This design was run with modified .lib files in place of the original ASAP7 PDK's. Gate delays, capacitances and power were changed (see the excerpt below), so these are not the results of the original ASAP7. The PDK's .lef, .gds and wire RC files are unchanged.

### src/rtl/pad_es_pkg.sv
// rtl/pad_es_pkg.sv - shared widths, table geometry and FSM encoding for the pad-to-es LUT
package pad_es_pkg;
    localparam int MXADRB       = 8;
    localparam int MXDATB       = 10;
    localparam int ROMLENGTH    = 192;
    localparam int ME1A_ES_BASE = 512;
    localparam int MXES         = 896;

    typedef enum logic {
        CLEAR = 1'b0,
        LOAD  = 1'b1
    } lut_state_t;
endpackage

### src/rtl/pad_es_lut_ram.sv
// rtl/pad_es_lut_ram.sv - one-write, two-read synchronous RAM, read-first, contents not reset
module pad_es_lut_ram
    import pad_es_pkg::*;
#(
    parameter int AW    = MXADRB,
    parameter int DW    = MXDATB,
    parameter int DEPTH = ROMLENGTH
) (
    input  logic          clk,
    input  logic          we,
    input  logic [AW-1:0] wa,
    input  logic [DW-1:0] wd,
    input  logic [AW-1:0] ra0,
    input  logic [AW-1:0] ra1,
    output logic [DW-1:0] q0,
    output logic [DW-1:0] q1
);
    logic [DW-1:0] mem [DEPTH];

    // Reads sample the array before this edge's write lands: old data on collision.
    always_ff @(posedge clk) begin
        if (we) begin
            mem[wa] <= wd;
        end
        q0 <= mem[ra0];
        q1 <= mem[ra1];
    end
endmodule

### src/rtl/pad_es_lut_writer.sv
// rtl/pad_es_lut_writer.sv - run-time loaded GEM pad to CSC eighth-strip LUT with clear, autoinc and readback
// Optional running write checksum output lut_cksum under PAD_ES_LUT_CHECKSUM_EN.
module pad_es_lut_writer
    import pad_es_pkg::*;
#(
    parameter int FALLING_EDGE = 0
) (
    input  logic              clock,
    input  logic              reset,
    input  logic              lut_clear,
    input  logic              lut_wr_en,
    input  logic [MXADRB-1:0] lut_wr_adr,
    input  logic [MXDATB-1:0] lut_wr_data,
    input  logic              lut_autoinc_en,
    input  logic [MXADRB-1:0] adr0,
    input  logic [MXADRB-1:0] adr1,
    output logic [MXDATB-1:0] rd0,
    output logic [MXDATB-1:0] rd1,
    input  logic [MXADRB-1:0] lut_rb_adr,
    output logic [MXDATB-1:0] lut_rb_data,
    output logic              lut_busy,
    output logic              lut_ready,
    output logic [MXADRB-1:0] lut_wr_ptr,
    output logic              lut_adr_err,
    output logic              lut_wr_drop
`ifdef PAD_ES_LUT_CHECKSUM_EN
    ,
    output logic [15:0]       lut_cksum
`endif
);
    localparam logic [MXADRB-1:0] LEN  = MXADRB'(ROMLENGTH);
    localparam logic [MXADRB-1:0] LAST = MXADRB'(ROMLENGTH - 1);

    logic clk;
    assign clk = (FALLING_EDGE != 0) ? ~clock : clock;

    lut_state_t           state;
    logic [MXADRB-1:0]    clr_cnt;
    logic [ROMLENGTH-1:0] mask;
    logic [ROMLENGTH-1:0] mask_set;
    logic [MXADRB-1:0]    eff_adr;
    logic                 in_range;
    logic                 wr_ok;
    logic                 clr_we;
    logic                 ram_we;
    logic [MXADRB-1:0]    ram_wa;
    logic [MXDATB-1:0]    ram_wd;
    logic                 rd0_ok;
    logic                 rd1_ok;
    logic                 rb_ok;
    logic [MXDATB-1:0]    q0;
    logic [MXDATB-1:0]    q1;
    logic [MXDATB-1:0]    qb;
    logic [MXDATB-1:0]    qb_unused;

    always_comb begin
        eff_adr  = lut_autoinc_en ? lut_wr_ptr : lut_wr_adr;
        in_range = (eff_adr < LEN);
        wr_ok    = !reset && (state == LOAD) && lut_wr_en && !lut_clear && in_range;
        // lut_busy low while in CLEAR marks the one idle cycle right after reset.
        clr_we   = !reset && (state == CLEAR) && lut_busy && !lut_clear;
        ram_we   = wr_ok | clr_we;
        ram_wa   = clr_we ? clr_cnt : eff_adr;
        ram_wd   = clr_we ? '0 : lut_wr_data;
        mask_set = mask;
        if (wr_ok) begin
            mask_set[eff_adr] = 1'b1;
        end
    end

    always_ff @(posedge clk) begin
        if (reset) begin
            state       <= CLEAR;
            clr_cnt     <= '0;
            mask        <= '0;
            lut_busy    <= 1'b0;
            lut_ready   <= 1'b0;
            lut_wr_ptr  <= '0;
            lut_adr_err <= 1'b0;
            lut_wr_drop <= 1'b0;
        end else begin
            case (state)
                CLEAR: begin
                    mask       <= '0;
                    lut_ready  <= 1'b0;
                    lut_wr_ptr <= '0;
                    if (lut_clear || !lut_busy) begin
                        lut_busy <= 1'b1;
                        clr_cnt  <= '0;
                    end else if (clr_cnt == LAST) begin
                        state    <= LOAD;
                        lut_busy <= 1'b0;
                    end else begin
                        clr_cnt <= clr_cnt + 1'b1;
                    end
                    if (lut_clear) begin
                        lut_adr_err <= 1'b0;
                        lut_wr_drop <= 1'b0;
                    end else if (lut_wr_en && lut_busy) begin
                        lut_wr_drop <= 1'b1;
                    end
                end
                LOAD: begin
                    if (lut_clear) begin
                        state       <= CLEAR;
                        lut_busy    <= 1'b1;
                        clr_cnt     <= '0;
                        mask        <= '0;
                        lut_ready   <= 1'b0;
                        lut_wr_ptr  <= '0;
                        lut_adr_err <= 1'b0;
                        lut_wr_drop <= 1'b0;
                    end else begin
                        mask      <= mask_set;
                        lut_ready <= &mask_set;
                        if (lut_wr_en && !in_range) begin
                            lut_adr_err <= 1'b1;
                        end
                        // Pointer stops at ROMLENGTH since out-of-range writes are never accepted.
                        if (wr_ok && lut_autoinc_en) begin
                            lut_wr_ptr <= lut_wr_ptr + 1'b1;
                        end
                    end
                end
            endcase
        end
    end

    always_ff @(posedge clk) begin
        if (reset) begin
            rd0_ok <= 1'b0;
            rd1_ok <= 1'b0;
            rb_ok  <= 1'b0;
        end else begin
            rd0_ok <= (state == LOAD) && (adr0 < LEN);
            rd1_ok <= (state == LOAD) && (adr1 < LEN);
            rb_ok  <= (state == LOAD) && (lut_rb_adr < LEN);
        end
    end

    assign rd0         = rd0_ok ? q0 : '0;
    assign rd1         = rd1_ok ? q1 : '0;
    assign lut_rb_data = rb_ok ? qb : '0;

`ifdef PAD_ES_LUT_CHECKSUM_EN
    always_ff @(posedge clk) begin
        if (reset || (state == CLEAR) || lut_clear) begin
            lut_cksum <= '0;
        end else if (wr_ok) begin
            lut_cksum <= lut_cksum + 16'({eff_adr, lut_wr_data});
        end
    end
`endif

    pad_es_lut_ram u_ram_match (
        .clk (clk),
        .we  (ram_we),
        .wa  (ram_wa),
        .wd  (ram_wd),
        .ra0 (adr0),
        .ra1 (adr1),
        .q0  (q0),
        .q1  (q1)
    );

    pad_es_lut_ram u_ram_rb (
        .clk (clk),
        .we  (ram_we),
        .wa  (ram_wa),
        .wd  (ram_wd),
        .ra0 (lut_rb_adr),
        .ra1 (lut_rb_adr),
        .q0  (qb),
        .q1  (qb_unused)
    );
endmodule

### config.mk
export PLATFORM = asap7
export DESIGN_NAME = pad_es_lut_writer
export DESIGN_NICKNAME = d
export VERILOG_FILES = /design/src/rtl/pad_es_pkg.sv /design/src/rtl/pad_es_lut_ram.sv /design/src/rtl/pad_es_lut_writer.sv
export SDC_FILE = /design/constraint.sdc
export NUM_CORES = 2
export LEC_CHECK = 0
export ABC_AREA = 1
export BUFFER_PORTS_ARGS = -buffer_cell BUFx2_ASAP7_75t_R
export CORE_MARGIN = 3
export CORE_UTILIZATION = 39
export CORNER = TC
export DETAILED_ROUTE_END_ITERATION = 16
export HOLD_SLACK_MARGIN = 15.0
export SYNTH_ARGS = -nofsm -noshare
export SYNTH_HDL_FRONTEND = slang
export SYNTH_SLANG_ARGS = --single-unit
export TC_NLDM_LIB_FILES = /design/modified/asap7sc7p5t_AO_RVT_TT_nldm_211120.lib /design/modified/asap7sc7p5t_INVBUF_RVT_TT_nldm_220122.lib /design/modified/asap7sc7p5t_OA_RVT_TT_nldm_211120.lib /design/modified/asap7sc7p5t_SIMPLE_RVT_TT_nldm_211120.lib /design/modified/asap7sc7p5t_SEQ_RVT_TT_nldm_220123.lib
### constraint.sdc
# times in ps, capacitances in fF
create_clock -name clock -period 540 [get_ports clock]
set_input_delay 135 -clock clock [delete_from_list [all_inputs] [get_ports clock]]
set_output_delay 135 -clock clock [all_outputs]
set_load 1 [all_outputs]
### asap7_excerpts/config.mk
# From asap7/config.mk (excerpt)
# A value set with ?= is a default, which the design's own settings replace.
export DONT_USE_CELLS          = *x1p*_ASAP7* *xp*_ASAP7*
export DONT_USE_CELLS          += SDF* ICG*
export IO_PLACER_H             ?= M4
export IO_PLACER_V             ?= M5
export PLACE_DENSITY ?= 0.60
export MIN_ROUTING_LAYER       ?= M2
export MIN_CLK_ROUTING_LAYER   ?= M4
export MAX_ROUTING_LAYER       ?= M7
### asap7_excerpts/tech.lef
# From asap7/lef/asap7_tech_1x_201209.lef (excerpt)
LAYER M2
  TYPE ROUTING ;
  DIRECTION HORIZONTAL ;
  WIDTH 0.018 ;
  PITCH 0.045 0.036 ;
END M2
LAYER M3
  TYPE ROUTING ;
  DIRECTION VERTICAL ;
  PITCH 0.036 ;
  WIDTH 0.018 ;
END M3
LAYER M4
  TYPE ROUTING ;
  DIRECTION HORIZONTAL ;
  PITCH 0.048 ;
  WIDTH 0.024 ;
END M4
LAYER M5
  TYPE ROUTING ;
  DIRECTION VERTICAL ;
  PITCH 0.048 ;
  WIDTH 0.024 ;
END M5
LAYER M6
  TYPE ROUTING ;
  DIRECTION HORIZONTAL ;
  PITCH 0.064 ;
  WIDTH 0.032 ;
END M6
LAYER M7
  TYPE ROUTING ;
  DIRECTION VERTICAL ;
  PITCH 0.064 ;
  WIDTH 0.032 ;
  TYPE ROUTING ;
  DIRECTION VERTICAL ;
END M7
# From asap7/lef/asap7sc7p5t_28_R_1x_220121a.lef (excerpt)
SITE asap7sc7p5t
  CLASS CORE ;
  SIZE 0.054 BY 0.270 ;
END asap7sc7p5t
### asap7_excerpts/setRC.tcl
# From asap7/setRC.tcl (excerpt)
# Resistance in kohm and capacitance in fF, per um of wire. Final timing uses extracted values instead.
set_layer_rc -layer M2 -resistance 4.62311E-02 -capacitance 1.84542E-01
set_layer_rc -layer M3 -resistance 3.63251E-02 -capacitance 1.53955E-01
set_layer_rc -layer M4 -resistance 2.03083E-02 -capacitance 1.89434E-01
set_layer_rc -layer M5 -resistance 1.93005E-02 -capacitance 1.71593E-01
set_layer_rc -layer M6 -resistance 1.18619E-02 -capacitance 1.76146E-01
set_layer_rc -layer M7 -resistance 1.25311E-02 -capacitance 1.47030E-01
set_wire_rc -signal -resistance 3.23151E-02 -capacitance 1.73323E-01
set_wire_rc -clock -resistance 5.13971E-02 -capacitance 1.44549E-01
### asap7_excerpts/modified/cells.lib
/* Modified .lib (not the original ASAP7 values) */
/* An excerpt, not the whole library; the values are the modified ones that the flow read. It holds,
   for a selection of cell families, the type with the most total area after synthesis. Some cells
   of the worst setup path after layout are included. Delay tables are given for some arcs of that
   path, cut to the rows and columns near its slews and loads. Where several tables fit an arc's
   edges, the slowest sets its delay; tables that set no delay on this path are left out. The other
   tables are samples, cut to their first index points. All files have the units and conditions of
   the first. Other cells, attributes and tables are omitted. */
/* /design/modified/asap7sc7p5t_AO_RVT_TT_nldm_211120.lib (modified) */
library (asap7sc7p5t_AO_RVT_TT_nldm_211120) {
  delay_model : table_lookup;
  capacitive_load_unit (1,ff);
  leakage_power_unit : "1pW";
  time_unit : "1ps";
  voltage_unit : "1V";
  nom_voltage : 0.7;
  lu_table_template (delay_template_7x7_x1) {
    variable_1 : input_net_transition;
    variable_2 : total_output_net_capacitance;
  }
  power_lut_template (power_template_7x7_x1) {
    variable_1 : input_transition_time;
    variable_2 : total_output_net_capacitance;
  }
  cell (AO21x1_ASAP7_75t_R) {
    area : 0.08748;
    leakage_power () {
      value : 111.626;
    }
    pin (Y) {
      direction : output;
      function : "(A1 * A2) + (B)";
      internal_power () {
        related_pin : "B";
        when : "(!A1 * !A2)";
        rise_power (power_template_7x7_x1) {
          index_1 ("5, 10");
          index_2 ("0.72, 1.44, 2.88");
          values ( \
            "0.0869219, 0.0904084, 0.0932627", \
            "0.0833443, 0.0866338, 0.0895931" \
          );
        }
      }
    }
    pin (A1) {
      direction : input;
      capacitance : 0.511543;
    }
    pin (A2) {
      direction : input;
      capacitance : 0.524418;
    }
    pin (B) {
      direction : input;
      capacitance : 0.525078;
    }
  }
  cell (AO21x2_ASAP7_75t_R) {
    area : 0.10206;
    pin (Y) {
      direction : output;
      function : "(A1 * A2) + (B)";
      timing () {
        related_pin : "B";
        timing_sense : positive_unate;
        timing_type : combinational;
        when : "(!A1 * A2)";
        cell_fall (delay_template_7x7_x1) {
          index_1 ("20, 40");
          index_2 ("5.76, 11.52, 23.04");
          values ( \
            "48.833, 61.6401, 85.8288", \
            "54.9909, 67.8368, 92.0209" \
          );
        }
      }
    }
    pin (A1) {
      direction : input;
      capacitance : 0.511832;
    }
    pin (A2) {
      direction : input;
      capacitance : 0.526056;
    }
    pin (B) {
      direction : input;
      capacitance : 0.52665;
    }
  }
}
/* /design/modified/asap7sc7p5t_INVBUF_RVT_TT_nldm_220122.lib (modified) */
library (asap7sc7p5t_INVBUF_RVT_TT_nldm_211120) {
  lu_table_template (delay_template_7x7_x1) {
    variable_1 : input_net_transition;
    variable_2 : total_output_net_capacitance;
  }
  cell (BUFx10_ASAP7_75t_R) {
    area : 0.20412;
    pin (Y) {
      direction : output;
      function : "A";
      timing () {
        related_pin : "A";
        timing_sense : positive_unate;
        timing_type : combinational;
        cell_rise (delay_template_7x7_x1) {
          index_1 ("20, 40");
          index_2 ("23.04, 46.08");
          values ( \
            "35.5369, 45.9795", \
            "42.1269, 52.6359" \
          );
        }
      }
    }
    pin (A) {
      direction : input;
      capacitance : 1.40005;
    }
  }
  cell (BUFx2_ASAP7_75t_R) {
    area : 0.0729;
    leakage_power () {
      value : 80.4913;
    }
    pin (Y) {
      direction : output;
      function : "A";
    }
    pin (A) {
      direction : input;
      capacitance : 0.619764;
    }
  }
  cell (BUFx3_ASAP7_75t_R) {
    area : 0.08748;
    pin (Y) {
      direction : output;
      function : "A";
      timing () {
        related_pin : "A";
        timing_sense : positive_unate;
        timing_type : combinational;
        cell_rise (delay_template_7x7_x1) {
          index_1 ("20, 40, 80");
          index_2 ("1.44, 2.88, 5.76");
          values ( \
            "21.6233, 24.1368, 28.5787", \
            "27.1647, 29.7531, 34.2693", \
            "34.6443, 37.3736, 41.9316" \
          );
        }
      }
    }
    pin (A) {
      direction : input;
      capacitance : 0.730324;
    }
  }
  cell (INVx1_ASAP7_75t_R) {
    area : 0.04374;
    leakage_power () {
      value : 35.2996;
    }
    pin (Y) {
      direction : output;
      function : "!A";
    }
    pin (A) {
      direction : input;
      capacitance : 0.638526;
    }
  }
  cell (INVx2_ASAP7_75t_R) {
    area : 0.05832;
    pin (Y) {
      direction : output;
      function : "!A";
      timing () {
        related_pin : "A";
        timing_sense : negative_unate;
        timing_type : combinational;
        cell_rise (delay_template_7x7_x1) {
          index_1 ("20, 40");
          index_2 ("1.44, 2.88, 5.76");
          values ( \
            "20.038, 26.8228, 37.6127", \
            "26.9127, 36.3511, 50.3383" \
          );
        }
      }
    }
    pin (A) {
      direction : input;
      capacitance : 1.22859;
    }
  }
}
/* /design/modified/asap7sc7p5t_OA_RVT_TT_nldm_211120.lib (modified) */
library (asap7sc7p5t_OA_RVT_TT_nldm_211120) {
  lu_table_template (delay_template_7x7_x1) {
    variable_1 : input_net_transition;
    variable_2 : total_output_net_capacitance;
  }
  cell (OA21x2_ASAP7_75t_R) {
    area : 0.10206;
    leakage_power () {
      value : 101.359;
    }
    pin (Y) {
      direction : output;
      function : "(A1 * B) + (A2 * B)";
      timing () {
        related_pin : "A1";
        timing_sense : positive_unate;
        timing_type : combinational;
        cell_rise (delay_template_7x7_x1) {
          index_1 ("5, 10, 20");
          index_2 ("1.44, 2.88");
          values ( \
            "32.8144, 38.5518", \
            "35.1805, 40.914", \
            "40.3304, 45.9768" \
          );
        }
      }
    }
    pin (A1) {
      direction : input;
      capacitance : 0.571325;
    }
    pin (A2) {
      direction : input;
      capacitance : 0.602438;
    }
    pin (B) {
      direction : input;
      capacitance : 0.589834;
    }
  }
}
/* /design/modified/asap7sc7p5t_SIMPLE_RVT_TT_nldm_211120.lib (modified) */
library (asap7sc7p5t_SIMPLE_RVT_TT_nldm_211120) {
  lu_table_template (delay_template_7x7_x1) {
    variable_1 : input_net_transition;
    variable_2 : total_output_net_capacitance;
  }
  power_lut_template (power_template_7x7_x1) {
    variable_1 : input_transition_time;
    variable_2 : total_output_net_capacitance;
  }
  cell (AND3x1_ASAP7_75t_R) {
    area : 0.08748;
    leakage_power () {
      value : 60.456;
    }
    pin (Y) {
      direction : output;
      function : "(A * B * C)";
      timing () {
        related_pin : "C";
        timing_sense : positive_unate;
        timing_type : combinational;
        cell_rise (delay_template_7x7_x1) {
          index_1 ("20, 40, 80");
          index_2 ("0.72, 1.44");
          values ( \
            "32.8051, 37.5081", \
            "36.4615, 41.2799", \
            "42.0616, 46.981" \
          );
        }
      }
    }
    pin (A) {
      direction : input;
      capacitance : 0.648731;
    }
    pin (B) {
      direction : input;
      capacitance : 0.608317;
    }
    pin (C) {
      direction : input;
      capacitance : 0.607519;
    }
  }
  cell (NAND2x1_ASAP7_75t_R) {
    area : 0.08748;
    leakage_power () {
      value : 93.9726;
    }
    pin (Y) {
      direction : output;
      function : "(!A) + (!B)";
      timing () {
        related_pin : "A";
        timing_sense : negative_unate;
        timing_type : combinational;
        cell_rise (delay_template_7x7_x1) {
          index_1 ("5, 10");
          index_2 ("0.72, 1.44, 2.88");
          values ( \
            "17.7448, 22.8136, 32.7", \
            "20.6782, 25.9133, 35.7667" \
          );
        }
      }
    }
    pin (A) {
      direction : input;
      capacitance : 1.32685;
    }
    pin (B) {
      direction : input;
      capacitance : 1.32704;
    }
  }
  cell (NOR2x1_ASAP7_75t_R) {
    area : 0.08748;
    leakage_power () {
      value : 57.444;
    }
    pin (Y) {
      direction : output;
      function : "(!A * !B)";
      timing () {
        related_pin : "B";
        timing_sense : negative_unate;
        timing_type : combinational;
        cell_fall (delay_template_7x7_x1) {
          index_1 ("20, 40, 80");
          index_2 ("0.72, 1.44");
          values ( \
            "17.4063, 22.1028", \
            "22.7647, 29.1659", \
            "30.0807, 38.6811" \
          );
        }
      }
      internal_power () {
        related_pin : "B";
        rise_power (power_template_7x7_x1) {
          index_1 ("5, 10");
          index_2 ("0.72, 1.44");
          values ( \
            "0.244047, 0.24883", \
            "0.23631, 0.243669" \
          );
        }
      }
    }
    pin (A) {
      direction : input;
      capacitance : 1.34182;
    }
    pin (B) {
      direction : input;
      capacitance : 1.36302;
    }
  }
  cell (OR3x1_ASAP7_75t_R) {
    area : 0.08748;
    leakage_power () {
      value : 96.8108;
    }
    pin (Y) {
      direction : output;
      function : "(A) + (B) + (C)";
      timing () {
        related_pin : "A";
        timing_sense : positive_unate;
        timing_type : combinational;
        cell_rise (delay_template_7x7_x1) {
          index_1 ("5, 10");
          index_2 ("0.72, 1.44");
          values ( \
            "24.0815, 29.6206", \
            "27.1145, 32.6432" \
          );
        }
      }
    }
    pin (A) {
      direction : input;
      capacitance : 0.804452;
    }
    pin (B) {
      direction : input;
      capacitance : 0.752164;
    }
    pin (C) {
      direction : input;
      capacitance : 0.752553;
    }
  }
}
/* /design/modified/asap7sc7p5t_SEQ_RVT_TT_nldm_220123.lib (modified) */
library (asap7sc7p5t_SEQ_RVT_TT_nldm_220123) {
  lu_table_template (delay_template_7x7) {
    variable_1 : input_net_transition;
    variable_2 : total_output_net_capacitance;
  }
  power_lut_template (passive_power_template_7x1) {
    variable_1 : input_transition_time;
  }
  cell (DFFHQNx1_ASAP7_75t_R) {
    area : 0.2916;
    leakage_power () {
      value : 199.871;
    }
    pin (QN) {
      direction : output;
      function : "IQN";
      timing () {
        related_pin : "CLK";
        timing_sense : non_unate;
        timing_type : rising_edge;
        cell_fall (delay_template_7x7) {
          index_1 ("5, 10, 20, 40");
          index_2 ("0.72, 1.44, 2.88");
          values ( \
            "55.8377, 62.2738, 72.5022", \
            "57.9764, 64.4108, 74.6402", \
            "62.0002, 68.4365, 78.6638", \
            "68.9345, 75.3607, 85.586" \
          );
        }
      }
    }
    pin (CLK) {
      direction : input;
      capacitance : 0.455747;
      internal_power () {
        when : "(!D * !QN)";
        fall_power (passive_power_template_7x1) {
          index_1 ("5, 10, 20");
          values ( \
            "0.384471, 0.382171, 0.378219" \
          );
        }
      }
    }
    pin (D) {
      direction : input;
      capacitance : 0.536469;
    }
    ff (IQN,IQNN) {
      clocked_on : "CLK";
      next_state : "!D";
    }
  }
}
(results with the modified .lib)
Use of the excerpt's cells after synthesis
{ "synth_cell_usage": {"columns": ["cell_type", "count", "total_area_um2"], "rows": [
  ["DFFHQNx1", 2166, 631.606],
  ["AO21x1", 5777, 505.372],
  ["NOR2x1", 3043, 266.202],
  ["BUFx2", 1717, 125.169],
  ["OA21x2", 1004, 102.468],
  ["NAND2x1", 788, 68.934],
  ["AND3x1", 630, 55.112],
  ["INVx1", 994, 43.478],
  ["BUFx3", 150, 13.122],
  ["OR3x1", 73, 6.386],
  ["INVx2", 4, 0.233],
  ["AO21x2", 1, 0.102],
  ["types not in the excerpt (23)", 2371, 308.046],
  ["total", 18718, 2126.231]
]} }

Cell delays on the worst setup path of the routed design
Extracted parasitics: loads include the wires, and delays are computed at the effective capacitance, not at the whole load.
{ "layout_path_start": {"kind": "reg-to-reg", "launch_clock_arrival_ps": 149.4} }
{ "layout_arcs": {"columns": ["cell_type", "arc", "edges", "input_wire_delay_ps", "input_transition_ps", "fanout", "load_fF", "cell_delay_ps"], "rows": [
  ["DFFHQNx1", "CLK->QN", "rise->fall", 0.0, 17.5, 2, 2.66, 76.0],
  ["INVx3", "A->Y", "fall->rise", 0.2, 41.7, 2, 2.06, 27.0],
  ["AND3x4", "A->Y", "rise->rise", 0.2, 30.5, 4, 3.97, 42.9],
  ["BUFx3", "A->Y", "rise->rise", 0.5, 22.2, 5, 4.95, 27.8],
  ["NOR2x1", "B->Y", "rise->fall", 0.3, 20.5, 1, 0.89, 18.6],
  ["AO21x2", "B->Y", "fall->fall", 0.1, 29.6, 2, 5.82, 50.3],
  ["INVx2", "A->Y", "fall->rise", 3.6, 37.8, 2, 1.92, 29.2],
  ["BUFx3", "A->Y", "rise->rise", 0.1, 33.2, 1, 1.34, 25.1],
  ["AND3x4", "A->Y", "rise->rise", 0.2, 9.8, 2, 4.54, 36.3],
  ["BUFx6f", "A->Y", "rise->rise", 1.0, 24.8, 5, 8.38, 26.0],
  ["BUFx12f", "A->Y", "rise->rise", 1.9, 19.8, 15, 21.90, 25.0],
  ["AND3x1", "C->Y", "rise->rise", 10.5, 40.9, 1, 1.43, 41.3],
  ["BUFx10", "A->Y", "rise->rise", 0.1, 24.6, 20, 27.10, 30.8],
  ["NOR2x1", "B->Y", "rise->fall", 19.9, 70.1, 1, 0.67, 27.7],
  ["AO21x1", "B->Y", "fall->fall", 0.0, 30.2, 1, 0.58, 33.3]
]} }
{ "layout_capture": {"arrival_time_ps": 705.0, "required_ps": 674.8, "setup_slack_ps": -30.2} }

(results with the modified .lib)
==> run metrics <==
number of nets in the synthesized netlist 18770; final count of hold timing violations 0; maximum number of buffers from clock root to sink 4; Cell Area, Synth 2126 um2; fraction of layout cells with a size suffix above 1 0.2334; headroom to the max-slew limit 0.3530; share of the clock period used by the worst path after layout 1.056; gpl congestion 0.6557; WL final 77650 um; final critical-path required period 570.2 ps; status finished with violations; vias after detailed routing roughly 180k; count of input and output buffers 88; post-synthesis cell count between 15000 and 20000; post-DR vias/cell 9.281; arrival time of the worst setup path 705 ps; drt initial violations 4600; fraction of the mapped netlist area in compound gates 0.3983; layout overhead on the synthesized area 9.706%; unrepaired setup endpoints after global routing true; Final HPWL DP ~56000 um; die footprint 6374 um2; sequential share of the synthesized area 0.2971; total cell area at the placement stage 2250 um2; Simple-Gate Fraction of Synth Area 0.2130; Setup crit end kind flop; horizontal die dimension 79.84 um; starting density of the core 0.3925; Congestion Overflow GR 0; number of placement rows approximately 270; endpoints failing setup 1424; CTS tree done; crit path launch type flop; CP required around 670 ps; design area 2333 um2; biggest area consumer among synthesized cells DFFHQNx1_ASAP7_75t_R; maximum clock rate 1.754 GHz; gr usage total 0.1369; number of inserted filler cells in the final layout 27210; Slew Viols, Final 0; final net count about 19000; Top Ports 89; maximum level of the CTS H-tree 3; Final Hold Slack 54.49 ps; Critical Path Slowest Stage Cell DFFHQNx1_ASAP7_75t_R; largest fanout on the critical path 20; synthesized-area fraction occupied by adder cells 0; Crit Path Category reg -> reg; maximum number of pins on one net before global-route repair 183; XOR/XNOR share of the synthesized area 0; total core area 5417 um2; mean cell area of the mapped netlist 0.1136 um2; overall die height 79.84 um; static leakage 1669 nW; biggest area contributors in the synthesized netlist DFFHQNx1_ASAP7_75t_R 30%, AO21x1_ASAP7_75t_R 24%, NOR2x1_ASAP7_75t_R 13%, BUFx2_ASAP7_75t_R 5.9%, OA21x2_ASAP7_75t_R 4.8%; total negative slack for setup checks -16924 ps; violations in the final reports negative setup slack; Ant. Diodes 0; Largest stage delay, worst path 76 ps; remaining antenna violation count 0; number of different library cells in the post-synthesis netlist 35; count of warnings emitted by yosys 1; number of maximum-capacitance constraint violations 0; top library cells by usage in the layout, fill and taps aside 5771 x AO21x1_ASAP7_75t_R, 2730 x NOR2x1_ASAP7_75t_R, 2164 x DFFHQNx1_ASAP7_75t_R, 1011 x BUFx3_ASAP7_75t_R, 1004 x OA21x2_ASAP7_75t_R; share of the synthesized area in the top cell type 0.2971; first-pass GRT wire length around 110000 um; leading cell type in the layout, fill and taps excluded AO21x1_ASAP7_75t_R; CTS root buf BUFx16f_ASAP7_75t_R; Critical Path, Cell by Cell INVx3 -> AND3x4 -> BUFx3 -> NOR2x1 -> AO21x2 -> INVx2 -> BUFx3 -> AND3x4 -> BUFx6f -> BUFx12f -> AND3x1 -> BUFx10 -> NOR2x1 -> AO21x1; dominant combinational cell family by area after synthesis compound AO/OA/AOI/OAI gates; worst slack, placed -156.0 ps; number of remaining DRC errors 0; clock slew at reported path FFs approximately 18 ps; worst min-delay path category in -> reg; total of flip-flops plus latches after synthesis around 2200; via count of the first global-routing pass 148900; final clock skew between 15 and 20 ps; worst vdd rail ir drop approximately 4400 uV; cts bufs inserted 118; WL per Instance approximately 4 um; ratio of total power to cell area 4262 nW/um2; transition time of the tightest slew-check pin between 200 and 250 ps; Clock Sink Count 2166; crit path setup slack, layout -30.18 ps; drt first pass iters 5; Clk Latency, worst-skew pair about 150 ps
==> metal layers <==
layer,vias up,share of wire,wire [um],global-route usage
M4,1195,0.16,12100,0.05488
M1,64580,-,-,-
M7,-,0.0019,145,0.002252
M2,102500,0.34,26690,0.3091
M6,18,0.00082,64,0.0008400
M3,15400,0.46,36090,0.2714
M5,48,0.033,2563,0.02861
==> synth_stat cells, drive strengths merged <==
cell type and instances:
AND3 652, DFFHQN 2166, OR3 73, AO21 5778, NOR2 3043, BUF 1968, AO32 10, INV 1002
AO221 620, AOI21 351, AOI221 27, OA22 26, NAND2 788, AND4 18, OA211 40, AOI211 26
AO22 9, OA21 1004, OAI21 168, AND2 574, AO31 158, OR2 6, NAND3 3, AOI22 208
==> through the flow <==
step / instances / util / power (mW)
after detailed placement: 19530 / 0.4153 / 6.312
final: 19800 / 0.4306 / 9.941
after floorplan: 18720 / - / 5.654
after global routing: 19800 / 0.4306 / 10.14
after CTS: 19770 / 0.4286 / 9.879
after global placement: 19530 / 0.4153 / 6.304
==> cell type report <==
cell class	instances	area [um2]	area share
clock buffers	172	59.85	0.02566
repair buffers	2017	243.2	0.1043
inverters	1002	44.88	0.01924
flip-flops and latches	2166	631.6	0.2708
multi-input cells	13580	1324	0.5677
well taps	818	23.85	0.01023
clock inverters	41	5.059	0.002169
==> sequential cells by signal (all words and copies together), names as in the netlist, 8 cells and up <==
name,flops
u_ram_rb.mem,1910
mask,192
u_ram_match.mem,10
u_ram_match.q0,10
u_ram_match.q1,10
u_ram_rb.q0,10
clr_cnt,8
lut_wr_ptr,8
==> what timing repair did <==
item	4_1_cts	5_1_grt
setup buffers	12	17
hold endpoints to repair	12	0
hold buffers	8	0
gates resized for setup	86	136
pin swaps	20	47
setup endpoints to repair	1949	1915
gates cloned	6	14
==> cells by family (layout without fill, tap and decap cells) <==
kind of cell | after synthesis | count (layout)
and+or+nand+nor | 5157 | 5157
AOI/OAI and AO/OA | 8425 | 8425
buffers and inverters | 2970 | 3232
DFF | 2166 | 2166
==> report_power, final <==
group,internal [mW],switching (mW)
clock network,1.81,1.86
registers,3.39,0.308
logic,1.09,1.48
==> worst max-delay path: cells and delay by family, from the launching register on <==
| family | cells | cell delay [ps] |
|---|---|---|
| AOI/OAI and AO/OA | 2 | 84 |
| buffers and inverters | 7 | 191 |
| DFF | 1 | 76 |
| and+or+nand+nor | 5 | 167 |
==> worst paths after layout <==
path,start,end,slack (ps),cells after the start
hold reg to reg,mask[190]$_SDFF_PP0_,mask[190]$_SDFF_PP0_,67,1
setup / recovery,lut_busy$_SDFFE_PP0P_,u_ram_rb.mem[57][3]$_DFFE_PP_,-30,14
setup reg to reg,lut_busy$_SDFFE_PP0P_,u_ram_rb.mem[57][3]$_DFFE_PP_,-30,14
hold / removal,lut_clear,lut_adr_err$_SDFFE_PP0P_,54,4
No activity file was read; power rests on OpenSTA's default activity.
